==> src/rtl/io_uart_pkg.sv <==
// Shared definitions for the memory-mapped UART: register offsets,
// STATUS bit positions and the TX/RX state encodings.
package io_uart_pkg;

  localparam logic [1:0] REG_TXDATA = 2'd0;
  localparam logic [1:0] REG_RXDATA = 2'd1;
  localparam logic [1:0] REG_STATUS = 2'd2;
  localparam logic [1:0] REG_CTRL   = 2'd3;

  localparam int ST_TX_FULL      = 0;
  localparam int ST_TX_EMPTY     = 1;
  localparam int ST_TX_BUSY      = 2;
  localparam int ST_RX_VALID     = 3;
  localparam int ST_RX_OVERRUN   = 4;
  localparam int ST_RX_FRAME_ERR = 5;
  localparam int ST_TX_OVF       = 6;
  localparam int ST_TX_COUNT     = 8;

  typedef enum logic [1:0] {TX_IDLE, TX_START, TX_DATA, TX_STOP} txState_e;
  typedef enum logic [1:0] {RX_IDLE, RX_START, RX_DATA, RX_STOP} rxState_e;

endpackage

==> src/rtl/sync_fifo.sv <==
// Single-clock FIFO with first-word fall-through read data and an
// occupancy count. Pushes into a full FIFO and pops from an empty one
// are ignored.
module sync_fifo #(
  parameter int WIDTH = 8,
  parameter int DEPTH = 8
) (
  input  logic                     clk,
  input  logic                     rst,
  input  logic                     push_i,
  input  logic [WIDTH-1:0]         data_i,
  input  logic                     pop_i,
  output logic [WIDTH-1:0]         data_o,
  output logic [$clog2(DEPTH):0]   count_o,
  output logic                     full_o,
  output logic                     empty_o
);

  localparam int PTR_W = $clog2(DEPTH);
  localparam int CNT_W = PTR_W + 1;

  logic [WIDTH-1:0] mem_q [DEPTH];
  logic [PTR_W-1:0] wrPtr_q, rdPtr_q;
  logic [CNT_W-1:0] count_q;
  logic             doPush, doPop;

  assign full_o  = (count_q == CNT_W'(DEPTH));
  assign empty_o = (count_q == '0);
  assign doPush  = push_i & ~full_o;
  assign doPop   = pop_i & ~empty_o;
  assign data_o  = mem_q[rdPtr_q];
  assign count_o = count_q;

  // Storage array; written only on an accepted push, needs no reset.
  always_ff @(posedge clk) begin
    if (doPush) mem_q[wrPtr_q] <= data_i;
  end

  // Pointers wrap naturally because the depth is a power of two.
  always_ff @(posedge clk or posedge rst) begin
    if (rst) begin
      wrPtr_q <= '0;
      rdPtr_q <= '0;
      count_q <= '0;
    end else begin
      if (doPush) wrPtr_q <= wrPtr_q + PTR_W'(1);
      if (doPop)  rdPtr_q <= rdPtr_q + PTR_W'(1);
      if (doPush && !doPop)      count_q <= count_q + CNT_W'(1);
      else if (doPop && !doPush) count_q <= count_q - CNT_W'(1);
    end
  end

endmodule

==> src/rtl/io_uart.sv <==
// Bus-mapped UART: decodes a 32-byte window, queues TX bytes in a FIFO
// and shifts them out as 8N1 frames, and receives 8N1 frames into a
// single holding register with sticky status flags.
module io_uart
  import io_uart_pkg::*;
#(
  parameter logic [63:0] BASE_ADDR    = 64'hFFFF_0000_0000_0000,
  parameter int          CLKS_PER_BIT = 434,
  parameter int          FIFO_DEPTH   = 8
) (
  input  logic        clk,
  input  logic        rst,
  input  logic [63:0] addr,
  input  logic        addr_valid,
  input  logic        write,
  input  logic [63:0] data_in,
  output logic [63:0] data_out,
  output logic        ready,
  output logic        uart_tx,
  input  logic        uart_rx,
  output logic        irq
);

  localparam int             CNT_W     = $clog2(FIFO_DEPTH) + 1;
  localparam int             BCW       = $clog2(CLKS_PER_BIT);
  localparam logic [BCW-1:0] BIT_LAST  = BCW'(CLKS_PER_BIT - 1);
  localparam logic [BCW-1:0] HALF_LAST = BCW'(CLKS_PER_BIT / 2 - 1);

  logic             sel, wrPulse, write_q, unusedBits;
  logic [1:0]       regIdx;
  logic             ready_q, irq_q;
  logic [63:0]      dataOut_q, readWord, statusWord;
  logic             rxValid_q, rxOverrun_q, rxFrameErr_q, txOvf_q, txIe_q;
  logic [7:0]       rxByte_q;
  logic             txPush, txPop, txFull, txEmpty, txBusy, uartTxLine;
  logic [7:0]       txFifoData;
  logic [CNT_W-1:0] txCount;
  txState_e         txState_q, txState_d;
  logic [BCW-1:0]   txCnt_q, txCnt_d;
  logic [2:0]       txBit_q, txBit_d;
  logic [7:0]       txShift_q, txShift_d;
  logic             rxMeta_q, rxSync_q, rxPrev_q, rxLoad, rxBad;
  rxState_e         rxState_q, rxState_d;
  logic [BCW-1:0]   rxCnt_q, rxCnt_d;
  logic [2:0]       rxBit_q, rxBit_d;
  logic [7:0]       rxShift_q, rxShift_d;

  assign sel        = addr_valid & (addr[63:5] == BASE_ADDR[63:5]);
  assign regIdx     = addr[4:3];
  assign wrPulse    = sel & write & ~write_q;
  assign txPush     = wrPulse & (regIdx == REG_TXDATA);
  assign unusedBits = ^{addr[2:0], data_in[63:8]};
  assign data_out   = dataOut_q;
  assign ready      = ready_q;
  assign irq        = irq_q;
  assign uart_tx    = uartTxLine;

  sync_fifo #(.WIDTH(8), .DEPTH(FIFO_DEPTH)) uTxFifo (
    .clk(clk), .rst(rst), .push_i(txPush), .data_i(data_in[7:0]),
    .pop_i(txPop), .data_o(txFifoData), .count_o(txCount),
    .full_o(txFull), .empty_o(txEmpty)
  );

  // Assemble the STATUS word and select the register being read.
  always_comb begin
    statusWord                        = '0;
    statusWord[ST_TX_FULL]            = txFull;
    statusWord[ST_TX_EMPTY]           = txEmpty;
    statusWord[ST_TX_BUSY]            = txBusy;
    statusWord[ST_RX_VALID]           = rxValid_q;
    statusWord[ST_RX_OVERRUN]         = rxOverrun_q;
    statusWord[ST_RX_FRAME_ERR]       = rxFrameErr_q;
    statusWord[ST_TX_OVF]             = txOvf_q;
    statusWord[ST_TX_COUNT +: CNT_W]  = txCount;
    case (regIdx)
      REG_RXDATA: readWord = {56'b0, rxByte_q};
      REG_STATUS: readWord = statusWord;
      REG_CTRL:   readWord = {63'b0, txIe_q};
      default:    readWord = '0;
    endcase
  end

  // Bus response, interrupt and register flags. Clears are written first
  // so that a same-cycle hardware set overrides a CPU clear.
  always_ff @(posedge clk or posedge rst) begin
    if (rst) begin
      write_q      <= 1'b0;
      ready_q      <= 1'b0;
      dataOut_q    <= '0;
      irq_q        <= 1'b0;
      rxValid_q    <= 1'b0;
      rxOverrun_q  <= 1'b0;
      rxFrameErr_q <= 1'b0;
      txOvf_q      <= 1'b0;
      txIe_q       <= 1'b0;
      rxByte_q     <= '0;
    end else begin
      write_q   <= write;
      ready_q   <= sel;
      dataOut_q <= sel ? readWord : '0;
      irq_q     <= rxValid_q | (txEmpty & txIe_q);
      if (wrPulse && regIdx == REG_RXDATA) rxValid_q <= 1'b0;
      if (wrPulse && regIdx == REG_CTRL) begin
        txIe_q <= data_in[0];
        if (data_in[ST_RX_OVERRUN])   rxOverrun_q  <= 1'b0;
        if (data_in[ST_RX_FRAME_ERR]) rxFrameErr_q <= 1'b0;
        if (data_in[ST_TX_OVF])       txOvf_q      <= 1'b0;
      end
      if (txPush && txFull) txOvf_q <= 1'b1;
      if (rxBad) rxFrameErr_q <= 1'b1;
      if (rxLoad) begin
        rxByte_q  <= rxShift_q;
        rxValid_q <= 1'b1;
        if (rxValid_q) rxOverrun_q <= 1'b1;
      end
    end
  end

  // TX state register and bit-timing datapath.
  always_ff @(posedge clk or posedge rst) begin
    if (rst) begin
      txState_q <= TX_IDLE;
      txCnt_q   <= '0;
      txBit_q   <= '0;
      txShift_q <= '0;
    end else begin
      txState_q <= txState_d;
      txCnt_q   <= txCnt_d;
      txBit_q   <= txBit_d;
      txShift_q <= txShift_d;
    end
  end

  // TX next state: each phase lasts CLKS_PER_BIT cycles, data LSB first.
  always_comb begin
    txState_d = txState_q;
    txCnt_d   = txCnt_q + BCW'(1);
    txBit_d   = txBit_q;
    txShift_d = txShift_q;
    case (txState_q)
      TX_IDLE: begin
        txCnt_d = '0;
        if (!txEmpty) begin
          txState_d = TX_START;
          txShift_d = txFifoData;
        end
      end
      TX_START: if (txCnt_q == BIT_LAST) begin
        txState_d = TX_DATA;
        txCnt_d   = '0;
        txBit_d   = '0;
      end
      TX_DATA: if (txCnt_q == BIT_LAST) begin
        txCnt_d   = '0;
        txShift_d = {1'b0, txShift_q[7:1]};
        if (txBit_q == 3'd7) txState_d = TX_STOP;
        else                 txBit_d   = txBit_q + 3'd1;
      end
      TX_STOP: if (txCnt_q == BIT_LAST) begin
        txState_d = TX_IDLE;
        txCnt_d   = '0;
      end
      default: txState_d = TX_IDLE;
    endcase
  end

  // TX outputs: line level, busy flag and FIFO pop while idle.
  always_comb begin
    txPop      = 1'b0;
    txBusy     = 1'b1;
    uartTxLine = 1'b1;
    case (txState_q)
      TX_IDLE: begin
        txBusy = 1'b0;
        txPop  = ~txEmpty;
      end
      TX_START: uartTxLine = 1'b0;
      TX_DATA:  uartTxLine = txShift_q[0];
      default:  uartTxLine = 1'b1;
    endcase
  end

  // RX synchroniser, edge-history flop and RX state register. The line
  // idles high, so the synchroniser resets to 1.
  always_ff @(posedge clk or posedge rst) begin
    if (rst) begin
      rxMeta_q  <= 1'b1;
      rxSync_q  <= 1'b1;
      rxPrev_q  <= 1'b1;
      rxState_q <= RX_IDLE;
      rxCnt_q   <= '0;
      rxBit_q   <= '0;
      rxShift_q <= '0;
    end else begin
      rxMeta_q  <= uart_rx;
      rxSync_q  <= rxMeta_q;
      rxPrev_q  <= rxSync_q;
      rxState_q <= rxState_d;
      rxCnt_q   <= rxCnt_d;
      rxBit_q   <= rxBit_d;
      rxShift_q <= rxShift_d;
    end
  end

  // RX next state: half a bit to the start-bit centre, then whole bits.
  always_comb begin
    rxState_d = rxState_q;
    rxCnt_d   = rxCnt_q + BCW'(1);
    rxBit_d   = rxBit_q;
    rxShift_d = rxShift_q;
    case (rxState_q)
      RX_IDLE: begin
        rxCnt_d = '0;
        if (rxPrev_q && !rxSync_q) rxState_d = RX_START;
      end
      RX_START: if (rxCnt_q == HALF_LAST) begin
        rxCnt_d   = '0;
        rxBit_d   = '0;
        rxState_d = rxSync_q ? RX_IDLE : RX_DATA;
      end
      RX_DATA: if (rxCnt_q == BIT_LAST) begin
        rxCnt_d   = '0;
        rxShift_d = {rxSync_q, rxShift_q[7:1]};
        if (rxBit_q == 3'd7) rxState_d = RX_STOP;
        else                 rxBit_d   = rxBit_q + 3'd1;
      end
      RX_STOP: if (rxCnt_q == BIT_LAST) begin
        rxCnt_d   = '0;
        rxState_d = RX_IDLE;
      end
      default: rxState_d = RX_IDLE;
    endcase
  end

  // RX outputs: stop-bit verdict at its centre sample.
  always_comb begin
    rxLoad = 1'b0;
    rxBad  = 1'b0;
    if (rxState_q == RX_STOP && rxCnt_q == BIT_LAST) begin
      rxLoad = rxSync_q;
      rxBad  = ~rxSync_q;
    end
  end

endmodule

==> config.mk <==
export PLATFORM = asap7
export DESIGN_NAME = io_uart
export DESIGN_NICKNAME = d
export VERILOG_FILES = /design/src/rtl/io_uart_pkg.sv /design/src/rtl/sync_fifo.sv /design/src/rtl/io_uart.sv
export SDC_FILE = /design/constraint.sdc
export NUM_CORES = 1
export LEC_CHECK = 0
export ABC_AREA = 1
export ABC_CLOCK_PERIOD_IN_PS = 768
export BUFFER_PORTS_ARGS = -buffer_cell BUFx2_ASAP7_75t_R
export CAP_MARGIN = 20
export CORE_MARGIN = 1.5
export CORE_UTILIZATION = 55
export CORNER = TC
export DETAILED_ROUTE_END_ITERATION = 12
export PLACE_DENSITY = 0.8
export SYNTH_ARGS = -nofsm -noshare
export SYNTH_HDL_FRONTEND = slang
export SYNTH_HIERARCHICAL = 1
export SYNTH_MINIMUM_KEEP_SIZE = 0
export SYNTH_SLANG_ARGS = --single-unit
==> constraint.sdc <==
# times in ps, capacitances in fF
create_clock -name clk -period 768 [get_ports clk]
set_input_delay 115.2 -clock clk [delete_from_list [all_inputs] [get_ports clk]]
set_output_delay 115.2 -clock clk [all_outputs]
set_load 1 [all_outputs]
==> results.sh, run 1 <==
export IMPL_clockPowerShare_pct=48.5
export IMPL_cpLargestDelayFamily="simple AND/OR/NAND/NOR gates"
export IMPL_ys_seq_elements=149
export IMPL_num_rows=54
export IMPL_fin_crit_ps=462.5
export IMPL_cts_setup_buffers=0
export IMPL_hp_class="in -> reg"
export IMPL_p_comb_share_pct=12.7
export IMPL_worstPathRequired_ps=833
export IMPL_rsz0062_at_grt="false"
export IMPL_drt_initial_drc_count=167
export IMPL_drive_above_1_share_pct=17.22
export IMPL_firstDrtPassIters=4
export IMPL_fmax_mhz=2162
export IMPL_clkLatencyLatePin_ps=86
export IMPL_ant_nets=0
export IMPL_p_leak_nw=112.8
export IMPL_place_inst=1197
export IMPL_yosysMostFrequentCell="AO21x1"
export IMPL_worstSetupEndpointType="register"
export IMPL_holdPathStages=1
export IMPL_switching_share_pct=28.07
export IMPL_cts_buffers=17
export IMPL_syn_to_final_growth_pct=12.22
export IMPL_htree_levels=4
export IMPL_setup_viol=0
export IMPL_netlist_area_sq_um=121.6
export IMPL_postCtsHoldBufs=0
export IMPL_drv_cap=0
export IMPL_internal_power_mw=0.3718
export IMPL_die_area_sq_um=319.3
export IMPL_gr_usage_all_layers_pct=8.335
export IMPL_clock_skew_ps=6.564
export IMPL_fin_crit_sh_pct=60.21
export IMPL_vias=8113
export IMPL_fp_coreArea_sq_um=216.5
export IMPL_peakVddDrop_uv=1700
export IMPL_crit_top_cell="NAND2x1"
export IMPL_post_drt_wl_per_cell_microns=1.811
export IMPL_cpMaxStageDelayCell="NAND2x2"
export IMPL_yosys_cell_types_count=36
export IMPL_fin_nets=1242
export IMPL_hold_violations=0
export IMPL_synth_commonest_cells="183 x AO21x1, 113 x NAND2x1, 107 x NOR2x1"
export IMPL_avgViaCountPerCell=6.601
export IMPL_worst_slew_pin_slew_ps=210.5
export IMPL_grt_max_degree=44
export IMPL_start_util_pct=56.17
export IMPL_startpoint_type="input port"
export IMPL_seqPwrFrac_pct=38.8
export IMPL_routed_wl_microns=2226
export IMPL_pwr_density_cell_mw_per_mm2=3788
export IMPL_root_buffer="BUFx4"
export IMPL_clock_path_buffers=2
export IMPL_dp_hpwl_microns=1606
export IMPL_portBuffers=88
export IMPL_regArea_sq_um=50.88
export IMPL_grt_pass1_vias=7403
export IMPL_io_pins=200
export IMPL_dpl_cell_area_sq_um=130.3
export IMPL_clock_sinks=149
export IMPL_dieWidth_microns=17.87
export IMPL_setup_tns_ps=0
export IMPL_finalNonFillerCells=1229
export IMPL_yosysTopAreaCellShare_pct=26.49
export IMPL_worstRegToRegCells=10
export IMPL_synthCells=951
export IMPL_clkTransAtPathRegs_ps=15
export IMPL_cts_resized=0
export IMPL_grt_first_pass_wirelength_microns=3526
export IMPL_max_stage_delay_ps=71
export IMPL_cp_depth=14
export IMPL_overflow=0
export IMPL_antennaDiodeCount=0
export IMPL_multi_input_area_sq_um=59.19
export IMPL_synth_area_top_cells="DFFASRHQNx1 26%, DFFHQNx1 15%, AO21x1 13%"
export IMPL_finish_instance_area_sq_um=136.5
export IMPL_async_flop_share_pct=57.05
export IMPL_worst_path_max_fanout=25
export IMPL_slew_viol_final=0
export IMPL_outcome="completed"
export IMPL_cts_tree="done"
export IMPL_yosysTopAreaCell="DFFASRHQNx1"
export IMPL_slew_headroom_pct=34.22
export IMPL_p_sw_mw=0.1451
export IMPL_gp_congestion=0.5538
export IMPL_crit_type="in -> reg"
export IMPL_fillers=1133
export IMPL_route_detailed_drc=0
export IMPL_seq_area_frac_synth_pct=41.84
export IMPL_avgSynthCellArea_sq_um=0.1279
export IMPL_die_h_microns=17.87
export IMPL_crit_buf_inv=3
export IMPL_crit_chain="BUFx2 -> NAND2x1 -> NOR2x2 -> NAND2x1 -> NOR2x1 -> NAND2x2 -> NOR2x2 -> AND3x1 -> INVx1 -> AOI21x1 -> NAND2x2 -> INVx2 -> AO21x1 -> NAND2x1"
export IMPL_worstPathArrival_ps=528
export IMPL_yosys_warnings=33
export IMPL_synth_ff_type="DFFASRHQNx1"
[final cells by class]
class	count	area share (%)
Sequential cell	149	37.28
Multi-Input combinational cell	617	43.37
Tap cell	108	2.307
Clock buffer	24	4.038
Timing Repair Buffer	91	4.893
Inverter	95	3.237
Clock inverter	8	0.4807
Tie cell	137	4.391
[flip-flops by register name, summed over array words and instances (netlist names), 2 cells and up]
| register | cells |
|---|---|
| txCnt_q | 9 |
| uTxFifo/mem_q | 64 |
| rxByte_q | 8 |
| data_out | 12 |
| uTxFifo/rdPtr_q | 3 |
| rxShift_q | 8 |
| rxBit_q | 3 |
| txBit_q | 3 |
| uTxFifo/count_o | 4 |
| txShift_q | 8 |
| txState_q | 2 |
| rxState_q | 2 |
| rxCnt_q | 9 |
| uTxFifo/wrPtr_q | 3 |
[routing by layer]
metal | up-vias | wire length [microns] | track usage (%)
M5 | 0 | 76 | 2.451
M7 | - | 0 | 0
M3 | 472 | 1089 | 16.36
M2 | 4334 | 813 | 18.72
M6 | 0 | 0 | 0
M1 | 3220 | - | -
M4 | 87 | 247 | 3.386
[power by group through the flow]
stage | clock network (mW) | registers, mW | logic (mW)
5_1_grt | 0.260 | 0.201 | 0.0690
2_1_floorplan | 0 | 0.205 | 0.0579
3_3_place_gp | 0 | 0.206 | 0.0643
6_report | 0.251 | 0.201 | 0.0656
3_5_place_dp | 0 | 0.206 | 0.0650
4_1_cts | 0.251 | 0.201 | 0.0653
[kinds of logic (layout without fill, tap and decap cells)]
family | Yosys count | after routing | share of synthesized area, %
xor+xnor | 11 | 11 | 1.450
flops | 149 | 149 | 41.84
simple gates | 362 | 362 | 28.09
fa+ha+maj | 1 | 1 | 0.1678
compound gates | 243 | 243 | 18.96
other cells | 3 | 137 | 0.1079
buf+inv | 182 | 218 | 9.386
[worst paths after layout]
path	start	endpoint	slack (ps)
setup / recovery	addr[49]	uTxFifo/mem_q[4][5]	306
hold / removal	write	write_q	32
setup reg to reg	uTxFifo/count_o[2]	uTxFifo/count_o[2]	347
hold reg to reg	rxMeta_q	rxSync_q	47
max in group asynchronous	rst	txShift_q[4]	558
min in group asynchronous	rst	uTxFifo/wrPtr_q[2]	50
[cells in the final DEF (no fill, tap or decap), types with 2 or more instances in the layout]
| master | netlist | routed |
|---|---|---|
| INVx1 | 86 | 86 |
| XOR2x2 | 11 | 11 |
| OAI21x1 | 33 | 33 |
| BUFx24 | 0 | 4 |
| NAND3x1 | 9 | 9 |
| TIEHIx1 | 2 | 85 |
| BUFx3 | 6 | 3 |
| OAI22x1 | 6 | 6 |
| NOR2x2 | 5 | 5 |
| AND3x1 | 20 | 20 |
| AO21x1 | 183 | 183 |
| OR4x1 | 2 | 2 |
| AND2x2 | 19 | 19 |
| DFFASRHQNx1 | 85 | 85 |
| AND4x1 | 7 | 7 |
| NOR2x1 | 107 | 107 |
| OA21x2 | 8 | 8 |
| DFFHQNx1 | 64 | 64 |
| INVx3 | 2 | 6 |
| INVx5 | 2 | 4 |
| BUFx10 | 0 | 17 |
| NAND2x1 | 113 | 113 |
| OR3x1 | 57 | 57 |
| AOI21x1 | 9 | 9 |
| NOR3x1 | 9 | 9 |
| OR2x2 | 3 | 3 |
| NAND2x2 | 8 | 8 |
| INVx2 | 5 | 6 |
| BUFx2 | 73 | 89 |
| AO21x2 | 2 | 2 |
| TIELOx1 | 1 | 52 |
[through the flow]
stage | hold WS [ps] | setup WS (ps) | utilization (%) | total power [mW]
4_1_cts | 30.05 | 311.0 | 63.04 | 0.5171
5_1_grt | 25.37 | 297.3 | 63.04 | 0.5294
2_1_floorplan | 46.63 | 288.0 | - | 0.2629
6_report | 31.66 | 305.5 | 63.04 | 0.5170
3_3_place_gp | 47.70 | 227.4 | 60.19 | 0.2701
3_5_place_dp | 48.19 | 225.5 | 60.19 | 0.2709
(Power assumes the default switching activity.)
==> inputs of run 2 (changes only) <==
Settings changed: ABC_CLOCK_PERIOD_IN_PS 768 to 414, CORE_UTILIZATION 55 to 51, PLACE_DENSITY 0.8 to 0.78.
Clock period 768 ps to 414 ps, I/O delays scaled along.
==> results.sh, run 2 (synthesis gave the netlist of run 1 again) <==
export IMPL_outcome="completed"
export IMPL_hold_violations=0
export IMPL_seqPwrFrac_pct=37.8
export IMPL_place_inst=1214
export IMPL_wl_m4_microns=247
export IMPL_syn_to_final_growth_pct=15.88
export IMPL_pwr_density_cell_mw_per_mm2=6986
export IMPL_firstDrtPassIters=3
export IMPL_m3_length_microns=1094
export IMPL_finish_instance_area_sq_um=140.9
export IMPL_num_rows=56
export IMPL_worst_path_max_fanout=5
export IMPL_worstPathRequired_ps=480
export IMPL_vias=8285
export IMPL_crit_chain="NAND2x1 -> NOR2x1 -> INVx1 -> AND3x1 -> OAI21x1 -> NAND2x1 -> FAx1 -> AOI21x1 -> NOR3x1 -> NOR2x1"
export IMPL_htree_levels=4
export IMPL_ant_nets=0
export IMPL_largest_reg_flops=64
export IMPL_dieWidth_microns=18.44
export IMPL_final_cell_mix="183 x AO21x1, 111 x NAND2x1, 96 x BUFx2"
export IMPL_setup_viol=0
export IMPL_internal_power_mw=0.6958
export IMPL_fin_crit_ps=373.3
export IMPL_root_buffer="BUFx4"
export IMPL_drv_cap=0
export IMPL_gr_usage_all_layers_pct=8.140
export IMPL_fp_coreArea_sq_um=232.7
export IMPL_clock_path_buffers=2
export IMPL_die_h_microns=18.44
export IMPL_cts_buffers=17
export IMPL_start_util_pct=52.27
export IMPL_dpl_cell_area_sq_um=132.9
export IMPL_portBuffers=88
export IMPL_fin_crit_sh_pct=90.18
export IMPL_grt_pass1_vias=7745
export IMPL_cpMaxStageDelayCell="DFFASRHQNx1"
export IMPL_peakVddDrop_uv=3393
export IMPL_cts_resized=0
export IMPL_hp_class="in -> reg"
export IMPL_worstPathArrival_ps=439
export IMPL_drt_initial_drc_count=115
export IMPL_layout_commonest_cell="AO21x1"
export IMPL_p_leak_nw=118.0
export IMPL_cts_tree="done"
export IMPL_p_comb_share_pct=12.9
export IMPL_finish_utilization_pct=60.57
export IMPL_gp_congestion=0.5426
export IMPL_post_drt_wl_per_cell_microns=1.829
export IMPL_wl_m2_microns=863
export IMPL_drive_above_1_share_pct=20.49
export IMPL_regMostFlops="uTxFifo/mem_q"
export IMPL_clock_sinks=149
export IMPL_die_area_sq_um=340.1
export IMPL_clock_skew_ps=7.484
export IMPL_avgViaCountPerCell=6.607
export IMPL_dp_hpwl_microns=1651
export IMPL_max_stage_delay_ps=67
export IMPL_p_sw_mw=0.2888
export IMPL_worstSetupEndpointType="register"
export IMPL_io_pins=200
export IMPL_route_detailed_drc=0
export IMPL_slew_viol_final=0
export IMPL_crit_type="reg -> reg"
export IMPL_fin_nets=1263
export IMPL_grt_first_pass_wirelength_microns=3682
export IMPL_worst_slew_pin_slew_ps=173.7
export IMPL_routed_wl_microns=2294
export IMPL_crit_buf_inv=1
export IMPL_fmax_mhz=2679
export IMPL_clkTransAtPathRegs_ps=17
export IMPL_startpoint_type="register"
export IMPL_finalNonFillerCells=1254
export IMPL_clockPowerShare_pct=49.4
export IMPL_worstRegToRegCells=10
export IMPL_slew_headroom_pct=45.72
export IMPL_antennaDiodeCount=0
export IMPL_cpLargestDelayFamily="simple AND/OR/NAND/NOR gates"
export IMPL_switching_share_pct=29.33
export IMPL_clkLatencyLatePin_ps=87
export IMPL_setup_tns_ps=0
export IMPL_grt_max_degree=35
export IMPL_power_mw=0.9847
export IMPL_overflow=0
export IMPL_rsz0062_at_grt="false"
export IMPL_holdPathStages=2
export IMPL_cp_depth=10
run 2: changes by cell type in the layout (fill, tap and decap cells not counted), sizes merged:
cell | before | now
CKINVDC | 0 | 5
INV | 103 | 99
BUF | 115 | 135
run 2: path summary, 6_finish.rpt:
check,start,end,slack [ps]
max in group asynchronous,rst,txShift_q[3],266
min reg2reg,rxMeta_q,rxSync_q,42
min in group asynchronous,rst,uTxFifo/wrPtr_q[0],12
min,data_in[3],uTxFifo/mem_q[3][3],4
max reg2reg,uTxFifo/count_o[0],uTxFifo/count_o[2],41
max,uTxFifo/count_o[0],uTxFifo/count_o[2],41
run 2: through the flow:
step | hold slack [ps] | setup WS (ps)
6_report | 4.036 | 40.67
2_1_floorplan | 46.63 | 0.1714
3_3_place_gp | 47.26 | -0.1633
4_1_cts | 1.768 | 41.06
5_1_grt | 0.2200 | 24.82
3_5_place_dp | 47.91 | -3.527
run 2: cell type report:
type / instances / area [sq um]
Fill cell: 1222 / 91.75
Multi-Input combinational cell: 617 / 60.30
Sequential cell: 149 / 50.88
Timing Repair Buffer: 112 / 8.573
Tie cell: 137 / 5.992
Clock buffer: 23 / 5.438
Inverter: 95 / 4.418
Tap cell: 112 / 3.266
Clock inverter: 9 / 2.070
run 2: power by group through the flow:
stage	clock network, mW	registers [mW]	logic [mW]
after global placement	0	0.382	0.123
final	0.486	0.372	0.127
after floorplan	0	0.380	0.108
after CTS	0.489	0.372	0.126
after detailed placement	0	0.382	0.124
after global routing	0.503	0.372	0.134
run 2: repair_timing:
action,CTS,global route
hold endpoints to repair,16,2
hold buffers,7,1
setup buffers,0,0
run 2: layer usage:
layer / part of all wire [%] / track usage [%] / up-vias
M1: - / - / 3262
M2: 38 / 18.51 / 4468
M3: 48 / 16.02 / 469
M4: 11 / 3.002 / 84
M5: 3.9 / 2.400 / 2
M6: 0 / 0 / 0
M7: 0 / 0 / -
